**src/rtl/debounce_sync_pkg.sv**
```systemverilog
// Shared types and defaults for the debounce/synchronizer input stage.
// Build option: DEBOUNCE_SYNC_GLITCH_CNT_EN adds the glitch counter.
package debounce_pkg;

  typedef enum logic {
    IDLE    = 1'b0,
    PENDING = 1'b1
  } state_t;

  localparam int DEF_SYNC_STAGES   = 2;
  localparam int DEF_STABLE_CYCLES = 4;
  localparam int GLITCH_W          = 8;

endpackage

```
**src/rtl/debounce_sync_if.sv**
```systemverilog
// Level in, conditioned level and edge pulses out.
// Build option: DEBOUNCE_SYNC_GLITCH_CNT_EN adds glitch_cnt.
interface debounce_sync_if;
  import debounce_pkg::*;

  logic din;
  logic q_clean;
  logic rise;
  logic fall;
  logic busy;
`ifdef DEBOUNCE_SYNC_GLITCH_CNT_EN
  logic [GLITCH_W-1:0] glitch_cnt;

  modport master (
    output din,
    input  q_clean, rise, fall, busy,
    input  glitch_cnt
  );

  modport slave (
    input  din,
    output q_clean, rise, fall, busy,
    output glitch_cnt
  );
`else
  modport master (
    output din,
    input  q_clean, rise, fall, busy
  );

  modport slave (
    input  din,
    output q_clean, rise, fall, busy
  );
`endif

endinterface

```
**src/rtl/debounce_sync_sync_chain.sv**
```systemverilog
// N-flop level synchronizer with a loadable reset value.
// Plain flop-to-flop chain, nothing between stages.
module sync_chain #(
  parameter int   N       = 2,
  parameter logic RST_VAL = 1'b0
) (
  input  logic clk,
  input  logic reset,
  input  logic d,
  output logic q
);

  logic [N-1:0] ff;

  always_ff @(posedge clk) begin
    if (reset) ff <= {N{RST_VAL}};
    else       ff <= {ff[N-2:0], d};
  end

  assign q = ff[N-1];

endmodule

```
**src/rtl/debounce_sync.sv**
```systemverilog
// Synchronize and debounce a raw level; emit clean level and edge pulses.
// Build option: DEBOUNCE_SYNC_GLITCH_CNT_EN counts aborted changes.
module debounce_sync
  import debounce_pkg::*;
#(
  parameter int   SYNC_STAGES   = DEF_SYNC_STAGES,
  parameter int   STABLE_CYCLES = DEF_STABLE_CYCLES,
  parameter logic RESET_LEVEL   = 1'b0,
  parameter int   CNT_W         = 16
) (
  input  logic            clk,
  input  logic            reset,
  debounce_sync_if.slave  bus
);

  localparam logic [CNT_W-1:0] LAST =
    CNT_W'(STABLE_CYCLES - 1);

  logic             s;
  state_t           state_q, state_d;
  logic [CNT_W-1:0] cnt_q, cnt_d;
  logic             q_q, q_d;
  logic             rise_q, rise_d;
  logic             fall_q, fall_d;

  sync_chain #(
    .N       (SYNC_STAGES),
    .RST_VAL (RESET_LEVEL)
  ) u_sync (
    .clk   (clk),
    .reset (reset),
    .d     (bus.din),
    .q     (s)
  );

  always_ff @(posedge clk) begin
    if (reset) begin
      state_q <= IDLE;
      cnt_q   <= '0;
      q_q     <= RESET_LEVEL;
      rise_q  <= 1'b0;
      fall_q  <= 1'b0;
    end else begin
      state_q <= state_d;
      cnt_q   <= cnt_d;
      q_q     <= q_d;
      rise_q  <= rise_d;
      fall_q  <= fall_d;
    end
  end

  // Agreement drops any partial count; the old level wins.
  always_comb begin
    state_d = IDLE;
    cnt_d   = '0;
    q_d     = q_q;
    rise_d  = 1'b0;
    fall_d  = 1'b0;
    if (s != q_q) begin
      if (cnt_q == LAST) begin
        q_d    = s;
        rise_d = s;
        fall_d = ~s;
      end else begin
        cnt_d   = cnt_q + CNT_W'(1);
        state_d = PENDING;
      end
    end
  end

  assign bus.q_clean = q_q;
  assign bus.rise    = rise_q;
  assign bus.fall    = fall_q;
  assign bus.busy    = (state_q == PENDING);

`ifdef DEBOUNCE_SYNC_GLITCH_CNT_EN
  logic [GLITCH_W-1:0] glitch_q;

  always_ff @(posedge clk) begin
    if (reset) begin
      glitch_q <= '0;
    end else if (state_q == PENDING && s == q_q
                 && glitch_q != '1) begin
      glitch_q <= glitch_q + GLITCH_W'(1);
    end
  end

  assign bus.glitch_cnt = glitch_q;
`endif

endmodule
```
**src/flat_wrapper.sv**
```systemverilog
// flat-port wrapper written by rule: the top's interface ports become plain ports
module debounce_sync_flat import debounce_pkg::*;
#(
  parameter int   SYNC_STAGES   = DEF_SYNC_STAGES,
  parameter int   STABLE_CYCLES = DEF_STABLE_CYCLES,
  parameter logic RESET_LEVEL   = 1'b0,
  parameter int   CNT_W         = 16
)
  (clk, reset, bus_din, bus_q_clean, bus_rise, bus_fall, bus_busy);
  debounce_sync_if bus_i ();
  input  logic clk;
  input  logic reset;
  input wire logic [$bits(bus_i.din)-1:0] bus_din;
  output wire logic [$bits(bus_i.q_clean)-1:0] bus_q_clean;
  output wire logic [$bits(bus_i.rise)-1:0] bus_rise;
  output wire logic [$bits(bus_i.fall)-1:0] bus_fall;
  output wire logic [$bits(bus_i.busy)-1:0] bus_busy;
  assign bus_i.din = bus_din;
  assign bus_q_clean = bus_i.q_clean;
  assign bus_rise = bus_i.rise;
  assign bus_fall = bus_i.fall;
  assign bus_busy = bus_i.busy;
  debounce_sync #(.SYNC_STAGES(SYNC_STAGES), .STABLE_CYCLES(STABLE_CYCLES), .RESET_LEVEL(RESET_LEVEL), .CNT_W(CNT_W)) u_core (.clk(clk), .reset(reset), .bus(bus_i));
endmodule
```
**config.mk**
```make
export PLATFORM = asap7
export DESIGN_NAME = debounce_sync_flat
export DESIGN_NICKNAME = d
export VERILOG_FILES = /design/src/rtl/debounce_sync_pkg.sv /design/src/rtl/debounce_sync_if.sv /design/src/rtl/debounce_sync_sync_chain.sv /design/src/rtl/debounce_sync.sv /design/src/flat_wrapper.sv
export SDC_FILE = /design/constraint.sdc
export NUM_CORES = 1
export LEC_CHECK = 0
export BUFFER_PORTS_ARGS = -buffer_cell BUFx2_ASAP7_75t_R
export CORE_ASPECT_RATIO = 1.25
export CORE_MARGIN = 3
export CORE_UTILIZATION = 35
export CORNER = TC
export CTS_BUF_LIST = BUFx16f_ASAP7_75t_R
export DETAILED_ROUTE_END_ITERATION = 12
export SLEW_MARGIN = 15
export SYNTH_ARGS = -nofsm -noshare
export SYNTH_HDL_FRONTEND = slang
export SYNTH_SLANG_ARGS = --single-unit
```
**constraint.sdc**
```tcl
# times in ps, capacitances in fF
create_clock -name clk -period 220 [get_ports clk]
set_input_delay 22 -clock clk [delete_from_list [all_inputs] [get_ports clk]]
set_output_delay 22 -clock clk [all_outputs]
set_load 5 [all_outputs]
```
==> results_dict.tcl, run 1 <==
set metrics [dict create \
    place_ws_ps -12.5 \
    syn_area_um2 13.7 \
    drc 0 \
    dp_hpwl_um 169 \
    ir_worst_vdd_mv 7.63 \
    intPower_uw 218 \
    drv_slew 0 \
    syn_nets 96 \
    cts-root-buf "BUFx16f" \
    die_y_um 13.0 \
    hold_path.class "in2reg" \
    netlist.area_leader.share 0.467 \
    max_freq_ghz 4.36 \
    first_pass_iters 3 \
    timing.final.crit_share 1.04 \
    power_frac_comb 0.023 \
    finalWorstSetupSlack_ps -9.52 \
    avgRoutedWirePerCell_um 1.25 \
    rsz0062_at_grt "true" \
    grt_pass1_vias 866 \
    drive_above_1_share 0.435 \
    outcome "finished with violations" \
    async_flop_share 0 \
    seqPwrFrac 0.460 \
    skew_ps 1.89 \
    period_minus_slack_ps 230 \
    ioPinCount 7 \
    setup_viol 4 \
    endpoint_kind "flip-flop" \
    core_um2 37.5 \
    critical_path_arrival_ps 255 \
    hold_violations 0 \
    synth-seq-cells 22 \
    grt_max_degree 12 \
    power_frac_clock 0.517 \
    grt_pass1_wl_um 356 \
    nets 129 \
    tightest_slew_ps 60.5 \
    switching_share 0.170 \
    insertion_delay_ps 37 \
    synth_ff_type "DFFHQNx1" \
    cap_violations 0 \
    io_buffers 6 \
    antenna_cells 0 \
    clockBufferDepth 2 \
    syn_area_per_cell_um2 0.148 \
    critPathMaxFanout 6 \
    syn_inst 93 \
    cts_tree "built" \
    startpoint_type "flip-flop" \
    cts_htree_levels 1 \
    gp_congestion 0.477 \
    ys_types 19 \
    gr-total-overflow 0 \
    ys_seq_area_frac 0.467 \
    crit_required_ps 245 \
    worstHoldStart "bus_din" \
    vias 878 \
    ant_nets 0 \
    r2r_start "u_core.cnt_q[4]" \
    cts_buffers 3 \
    timing_worst_setup_path_type "reg2reg" \
    area_growth_pct 34.3 \
    cts_sinks 22 \
    cp-startpoint "u_core.cnt_q[4]" \
    netSwitchingPower_uw 44.9 \
    clk_pin_slew_ps 11 \
    row_count 25 \
    synth_top_area_cell "DFFHQNx1" \
    die_w_um 11.6 \
    m4_length_um 7 \
    synth_commonest_cells "22 x DFFHQNx1, 10 x NAND2x1, 9 x OR3x1, 6 x AND3x1, 6 x INVx1" \
    dieArea_um2 151 \
    wl_um 217 \
    p_per_area_nw_per_um2 14300 \
    slew_headroom 0.811 \
    initial_utilization 0.366 \
    total_power_uw 263 \
    wl_m3_um 117 \
    yosys-top-cells-area "DFFHQNx1 47%, NAND2x1 6.4%, XOR2x2 5.8%, OR3x1 5.7%, AND2x4 5.3%" \
    grtUsageTotal 0.0181 \
    drt-initial-drc-count 17 \
    via_per_inst 5.05 \
    routedLengthm2_um 80 \
    synth_warnings 1 \
    p_leak_nw 20.3 \
    violations "setup timing" \
    synth_most_common_cell "DFFHQNx1" \
]
[layout make-up]
| cell class | count | area (µm²) |
|---|---|---|
| Clock buffer | 3 | 0.962 |
| Sequential cell | 22 | 6.42 |
| Timing Repair Buffer | 31 | 2.78 |
| Tap cell | 50 | 1.46 |
| Multi-Input combinational cell | 62 | 6.56 |
| Fill cell | 188 | 19.1 |
| Inverter | 6 | 0.262 |
[repair_timing]
action / CTS / global route
setup endpoints to repair: 17 / 19
pin swaps: 4 / 8
resized for setup: 2 / 0
hold buffers: 1 / 0
endpoints found under the hold margin: 1 / 0
setup buffers: 3 / 3
[flip-flops by register name, indices dropped and copies added (netlist names)]
| register | cells |
|---|---|
| u_core.bus.busy | 1 |
| u_core.bus.fall | 1 |
| u_core.bus.q_clean | 1 |
| u_core.bus.rise | 1 |
| u_core.cnt_q | 16 |
| u_core.u_sync.ff | 2 |
[stage by stage]
stage	hold slack (ps)	cells	cell area [µm²]	TNS [ps]	utilization
global placement	35.8	164	16.8	-40.9	0.448
floorplan	17.5	93	13.7	-170	-
finish	5.68	174	18.4	-28.6	0.491
global route	5.13	174	18.4	-90.6	0.491
CTS	5.46	171	18.2	-31.9	0.484
detailed placement	36.2	164	16.8	-63.9	0.448
[worst max-delay path: stages (launching register included)]
cell and delay [ps]:
DFFHQNx1 51, OR5x1 65, BUFx3 29, OR3x1 31
NAND2x1 15, AND3x1 25
[layer usage]
metal	GRT usage	share of wire	up-vias
M7	0	0	-
M3	0.0401	0.54	19
M6	0	0	0
M5	0.00936	0.055	0
M2	0.0303	0.37	464
M1	-	-	385
M4	0.00787	0.032	10
[power groups by stage]
stage | Combinational [mW] | Clock, mW | Sequential (mW)
after floorplan | 0.00392 | 0 | 0.124
after global placement | 0.00517 | 0 | 0.124
after detailed placement | 0.00523 | 0 | 0.124
after CTS | 0.00555 | 0.137 | 0.121
after global routing | 0.00640 | 0.140 | 0.121
final | 0.00615 | 0.136 | 0.121
[cells in the final DEF (no fill, tap or decap), types with 5 or more instances in the layout]
cell type / instances
OR3x1: 9
AND3x1: 6
NAND2x1: 10
AND2x4: 5
BUFx3: 21
OAI21x1: 5
DFFHQNx1: 22
INVx1: 6
BUFx2: 7
XOR2x2: 5
[path summary, 6_finish.rpt]
check	to	slack, ps	cells after the start
worst max-delay path	u_core.cnt_q[7]	-10	5
worst min-delay path	u_core.u_sync.ff[0]	6	2
worst max register to register	u_core.cnt_q[7]	-10	5
worst min register to register	u_core.u_sync.ff[1]	49	1
[cell families (layout without fill, tap and decap cells)]
kind of cell / count (synthesis) / in the layout / share of synthesized area
DFF: 22 / 22 / 0.467
xor gates and xnor gates: 5 / 5 / 0.0584
AOI/OAI and AO/OA: 8 / 8 / 0.0679
buffers and inverters: 9 / 40 / 0.0552
and+or+nand+nor: 49 / 49 / 0.351
Power figures use the tool's default switching activity.
==> run 2: changes to the inputs <==
==> constraint.sdc (replaced) <==
# times in ps, capacitances in fF
create_clock -name clk -period 190 [get_ports clk]
set_input_delay 19 -clock clk [delete_from_list [all_inputs] [get_ports clk]]
set_output_delay 19 -clock clk [all_outputs]
set_load 5 [all_outputs]
==> run 2 against run 1 <==
The flow still finishes with violations (setup timing); count of clock-buffer cells in the layout unchanged; fmax down 0.86%; routed wire length up 2.8%; core utilization up 1.4 points; sequential power up 16%; critical path depth unchanged; hold slack worse by 2.7 ps; combinational power up 8.1%; critical path type unchanged.
==> results_dict.tcl, run 2 (synthesis gave the netlist of run 1 again) <==
set metrics [dict create \
    outcome "finished with violations" \
    violations "setup timing" \
    via_per_inst 5.00 \
    p_leak_nw 21.4 \
    regMostFlops "u_core.cnt_q" \
    drc 0 \
    cts_tree "built" \
    io_buffers 6 \
    gr-total-overflow 0 \
    cts_buffers 3 \
    timing.final.crit_share 1.22 \
    period_minus_slack_ps 232 \
    die_y_um 13.0 \
    cts-root-buf "BUFx16f" \
    startpoint_type "flip-flop" \
    row_count 25 \
    grt_max_degree 14 \
    r2r_end "u_core.cnt_q[15]" \
    first_pass_iters 2 \
    vias 900 \
    power_frac_comb 0.021 \
    slowest_stage "OR5x1" \
    crit_required_ps 214 \
    grtUsageTotal 0.0186 \
    hold_slack_ps 2.94 \
    drt-initial-drc-count 7 \
    ant_nets 0 \
    place_ws_ps -42.2 \
    cp_slowest_stage_delay_ps 63 \
    power_frac_clock 0.529 \
    largest_reg_flops 16 \
    clockBufferDepth 2 \
    core_um2 37.5 \
    tightest_slew_ps 46.4 \
    timing_worst_setup_path_type "reg2reg" \
    critical_path_arrival_ps 256 \
    p_per_area_nw_per_um2 16400 \
    initial_utilization 0.366 \
    switching_share 0.183 \
    layout_commonest_cell "BUFx3" \
    grt_pass1_vias 891 \
    grt_pass1_wl_um 367 \
    rsz0062_at_grt "true" \
    critPathMaxFanout 5 \
    hold_depth 2 \
    hold_path.class "in2reg" \
    drv_slew 0 \
    slew_headroom 0.855 \
    drive_above_1_share 0.477 \
    hold_violations 0 \
    r2r_slack_ps -42 \
    cts_sinks 22 \
    reg_top3 "u_core.cnt_q (16), u_core.u_sync.ff (2)" \
    die_w_um 11.6 \
    antenna_cells 0 \
    endpoint_kind "flip-flop" \
    dieArea_um2 151 \
    final_cell_mix "27 x BUFx3, 21 x DFFHQNx1, 10 x NAND2x1" \
    tns_ps -576 \
    setup_viol 20 \
    cts_htree_levels 1 \
    intPower_uw 254 \
    ioPinCount 7 \
    post-route-cell-area_um2 19.0 \
    insertion_delay_ps 38 \
    avgRoutedWirePerCell_um 1.24 \
    gp_congestion 0.485 \
    r2r_start "u_core.cnt_q[3]" \
    ir_worst_vdd_mv 12.5 \
    finalWorstSetupSlack_ps -41.5 \
    seqPwrFrac 0.449 \
    rr_worst_depth 5 \
    netSwitchingPower_uw 56.8 \
    min_to "u_core.u_sync.ff[0]" \
    placed_cell_area_um2 17.2 \
    max_freq_ghz 4.32 \
    dp_hpwl_um 175 \
    wl_um 223 \
    nets 134 \
    skew_ps 3.32 \
    area_growth_pct 38.1 \
    crit_chain "OR5x1, BUFx3, OR2x2, OAI21x1, AND3x2" \
    cap_violations 0 \
    worstHoldStart "bus_din" \
    clk_pin_slew_ps 14 \
    total_power_uw 311 \
]
## run 2: changes by cell type in the layout (fill, tap and decap cells not counted), sizes merged
cell / change
BUF: +5
INV: +1
## run 2: repair_timing
item | CTS | global route
hold endpoints to repair | 1 | 0
hold buffers | 1 | 0
setup buffers | 2 | 5
setup endpoints to repair | 20 | 20
resized for setup | 1 | 1
gates cloned | 0 | 0
pin swaps | 8 | 6
## run 2: layout make-up
class	instances	area, µm²
Tap cell	50	1.46
Clock buffer	3	0.962
Timing Repair Buffer	36	3.16
Clock inverter	1	0.0729
Sequential cell	22	6.43
Inverter	6	0.262
Multi-Input combinational cell	62	6.62
Fill cell	191	18.6
## run 2: stage by stage
| stage | utilization | std cells |
|---|---|---|
| after global routing | 0.505 | 180 |
| after CTS | 0.493 | 175 |
| final | 0.505 | 180 |
| after global placement | 0.457 | 168 |
| after detailed placement | 0.457 | 168 |
| after floorplan | - | 93 |
## run 2: routing by layer
layer | global-route usage | routed length [µm]
M6 | 0 | 0
M2 | 0.0307 | 81
M7 | 0 | 0
M3 | 0.0437 | 123
M5 | 0.00776 | 10
M4 | 0.00708 | 7
## run 2: how the worst max path moves through the flow
stage                         start               end  depth (start not counted)
floorplan           u_core.cnt_q[0]  u_core.cnt_q[11]                          5
finish              u_core.cnt_q[3]  u_core.cnt_q[15]                          5
global placement    u_core.cnt_q[4]  u_core.cnt_q[13]                          4
detailed placement  u_core.cnt_q[4]  u_core.cnt_q[13]                          4
CTS                 u_core.cnt_q[4]   u_core.cnt_q[9]                          5
global route        u_core.cnt_q[0]   u_core.cnt_q[8]                          5
## run 2: power by group through the flow
stage	sequential [mW]	clock, mW	combinational, mW
floorplan	0.144	0	0.00453
global placement	0.143	0	0.00598
detailed placement	0.143	0	0.00607
CTS	0.140	0.165	0.00643
global route	0.140	0.168	0.00693
finish	0.140	0.165	0.00665
## run 2: critical path: cells and delay by family, from the launching register on
kind	cells	cell delay, ps
and+or+nand+nor	3	122
buffers and inverters	1	27
DFF	1	52
AOI/OAI and AO/OA	1	15
==> run 3: changes to the inputs <==
--- a/config.mk
+++ b/config.mk
@@ -5,13 +5,14 @@
 export SDC_FILE = /design/constraint.sdc
 export NUM_CORES = 1
 export LEC_CHECK = 0
-export BUFFER_PORTS_ARGS = -buffer_cell BUFx2_ASAP7_75t_R
+export ABC_AREA = 1
 export CORE_ASPECT_RATIO = 1.25
 export CORE_MARGIN = 3
 export CORE_UTILIZATION = 35
 export CORNER = TC
 export CTS_BUF_LIST = BUFx16f_ASAP7_75t_R
 export DETAILED_ROUTE_END_ITERATION = 12
+export DONT_BUFFER_PORTS = 1
 export SLEW_MARGIN = 15
 export SYNTH_ARGS = -nofsm -noshare
 export SYNTH_HDL_FRONTEND = slang
==> constraint.sdc (replaced) <==
# times in ps, capacitances in fF
create_clock -name clk -period 199 [get_ports clk]
set_input_delay 19.9 -clock clk [delete_from_list [all_inputs] [get_ports clk]]
set_output_delay 19.9 -clock clk [all_outputs]
set_load 5 [all_outputs]
==> run 3 against run 2 <==
Setup slack better by 40 ps; sequential power down 4%; synthesized cell count up 47%; via count up 17%; the flow still finishes with violations (setup timing); combinational power up 18%; critical path depth up 2; clock power down 4%; first-iteration DRC count up 57%; critical endpoint is now u_core.cnt_q[9]; die area up 15%; cell area up 24%; flip-flop and latch count unchanged; hold slack better by 1.4 ps.
==> results_dict.tcl, run 3 <==
set metrics [dict create \
    outcome "finished with violations" \
    violations "setup timing" \
    cts_buffers 3 \
    routedLengthm2_um 117 \
    first_pass_iters 2 \
    critPathMaxFanout 10 \
    ys_seq_area_frac 0.358 \
    syn_nets 140 \
    antenna_cells 0 \
    setup_viol 8 \
    vias 1057 \
    synth-seq-cells 22 \
    synth_top_area_cell "DFFHQNx1" \
    avgRoutedWirePerCell_um 1.20 \
    cap_violations 0 \
    dieArea_um2 174 \
    final_cell_mix "26 x BUFx3, 22 x NOR2x1, 22 x DFFHQNx1" \
    endpoint_kind "flip-flop" \
    regMostFlops "u_core.cnt_q" \
    via_per_inst 4.62 \
    syn_area_um2 17.9 \
    critical_path_arrival_ps 225 \
    io_buffers 0 \
    insertion_delay_ps 37 \
    grt_pass1_vias 1120 \
    timing.final.crit_share 1.01 \
    ys_types 18 \
    wl_um 275 \
    largest_reg_flops 16 \
    hold_violations 0 \
    hold_slack_ps 4.35 \
    place_ws_ps -12.8 \
    clk_pin_slew_ps 11 \
    cp_slowest_stage_delay_ps 59 \
    cts_tree "built" \
    drt-initial-drc-count 11 \
    hold_path.class "in2reg" \
    max_freq_ghz 4.98 \
    finalWorstSetupSlack_ps -1.61 \
    layout_commonest_cell "BUFx3" \
    slowest_stage "DFFHQNx1" \
    p_per_area_nw_per_um2 12800 \
    cts_sinks 22 \
    grt_pass1_wl_um 483 \
    syn_inst 137 \
    die_y_um 14.0 \
    clockBufferDepth 2 \
    ant_nets 0 \
    synth_most_common_cell "NOR2x1" \
    rsz0062_at_grt "true" \
    skew_ps 1.60 \
    timing_worst_setup_path_type "reg2reg" \
    reg_top3 "u_core.cnt_q (16), u_core.u_sync.ff (2)" \
    total_power_uw 301 \
    fin_cells 229 \
    synth_commonest_cells "25 x NOR2x1, 22 x DFFHQNx1, 17 x AND2x2, 16 x INVx1, 16 x NAND2x1" \
    syn_area_per_cell_um2 0.131 \
    wl_m3_um 138 \
    fill_cells 256 \
    async_flop_share 0 \
    area_growth_pct 31.4 \
    grtUsageTotal 0.0217 \
    post-place-cells 216 \
    nets 177 \
    slew_headroom 0.841 \
    core_um2 48.2 \
    p_leak_nw 24.4 \
    row_count 28 \
    top_layer_used "M5" \
    startpoint_type "flip-flop" \
    ir_worst_vdd_mv 3.91 \
    die_w_um 12.4 \
    gp_congestion 0.474 \
    crit_chain "AND2x2, NAND2x1, NOR2x1, AOI21x1, BUFx6f, INVx11, AOI21x1" \
    period_minus_slack_ps 201 \
    grt_max_degree 14 \
    m4_length_um 10 \
    ioPinCount 7 \
    tightest_slew_ps 51.0 \
    netlist.area_leader.share 0.358 \
    multi_input_area_um2 10.4 \
    dp_hpwl_um 225 \
    synth_warnings 1 \
    regArea_um2 6.42 \
    yosys-top-cells-area "DFFHQNx1 36%, NOR2x1 12%, AND2x2 8.3%, NAND2x1 7.8%, XOR2x2 7.2%" \
    cp_common_cell "AOI21x1" \
    gr-total-overflow 0 \
    drv_slew 0 \
    synth_ff_type "DFFHQNx1" \
    cts-root-buf "BUFx16f" \
    tns_ps -7.79 \
    crit_required_ps 224 \
    drive_above_1_share 0.445 \
    drc 0 \
    cts_htree_levels 1 \
    initial_utilization 0.372 \
]
-- run 3: cell count changes in the layout (fill, tap and decap cells not counted), moves of 5 or more --
cell / change
AND2x2: +16
OR3x1: -8
AOI21x1: +8
INVx1: +10
NOR2x1: +21
NOR2x2: +5
AND3x1: -6
NAND2x1: +5
-- run 3: critical path, delay by kind of cell (launching register included) --
| family | cells | cell delay (ps) |
|---|---|---|
| compound gates | 2 | 30 |
| buf+inv | 2 | 39 |
| simple gates | 3 | 57 |
| flops | 1 | 59 |
-- run 3: cell type report --
class	instances	area share
Clock buffer	3	0.0409
Tap cell	56	0.0693
Sequential cell	22	0.272
Multi-Input combinational cell	95	0.443
Clock inverter	1	0.00310
Timing Repair Buffer	35	0.134
Inverter	17	0.0378
-- run 3: per-layer routing --
metal  track usage  vias to the layer above
M7               0                        -
M6               0                        0
M1               -                      483
M2          0.0438                      553
M4         0.00765                        7
M5         0.00950                        0
M3          0.0440                       14
-- run 3: worst paths after layout --
| kind | from | end | slack, ps | depth (start not counted) |
|---|---|---|---|---|
| max | u_core.cnt_q[4] | u_core.cnt_q[9] | -2 | 7 |
| min | bus_din | u_core.u_sync.ff[0] | 4 | 2 |
| max reg2reg | u_core.cnt_q[4] | u_core.cnt_q[9] | -2 | 7 |
| min reg2reg | u_core.bus.q_clean | u_core.bus.q_clean | 78 | 2 |
-- run 3: timing repair --
| action | CTS | global route |
|---|---|---|
| setup buffers | 1 | 2 |
| endpoints found under the setup margin | 11 | 19 |
| pin swaps | 2 | 1 |
| resized for setup | 3 | 1 |
| hold buffers | 6 | 0 |
| hold endpoints to repair | 4 | 0 |
-- run 3: cells by family (layout without fill, tap and decap cells) --
logic type / Yosys count / in the layout / synth area share
buffers and inverters: 20 / 56 / 0.0806
and+or+nand+nor: 72 / 72 / 0.399
DFF: 22 / 22 / 0.358
AOI/OAI and AO/OA: 15 / 15 / 0.0911
xor gates and xnor gates: 8 / 8 / 0.0716
-- run 3: stage by stage --
step,utilization,area [µm²]
floorplan,-,18.2
global placement,0.449,21.6
detailed placement,0.449,21.6
CTS,0.484,23.3
global route,0.489,23.5
finish,0.489,23.5
-- run 3: report_power, final --
part | switching [mW] | internal (mW)
combinational | 0.00407 | 0.00376
clock | 0.0526 | 0.106
sequential | 0.000548 | 0.133
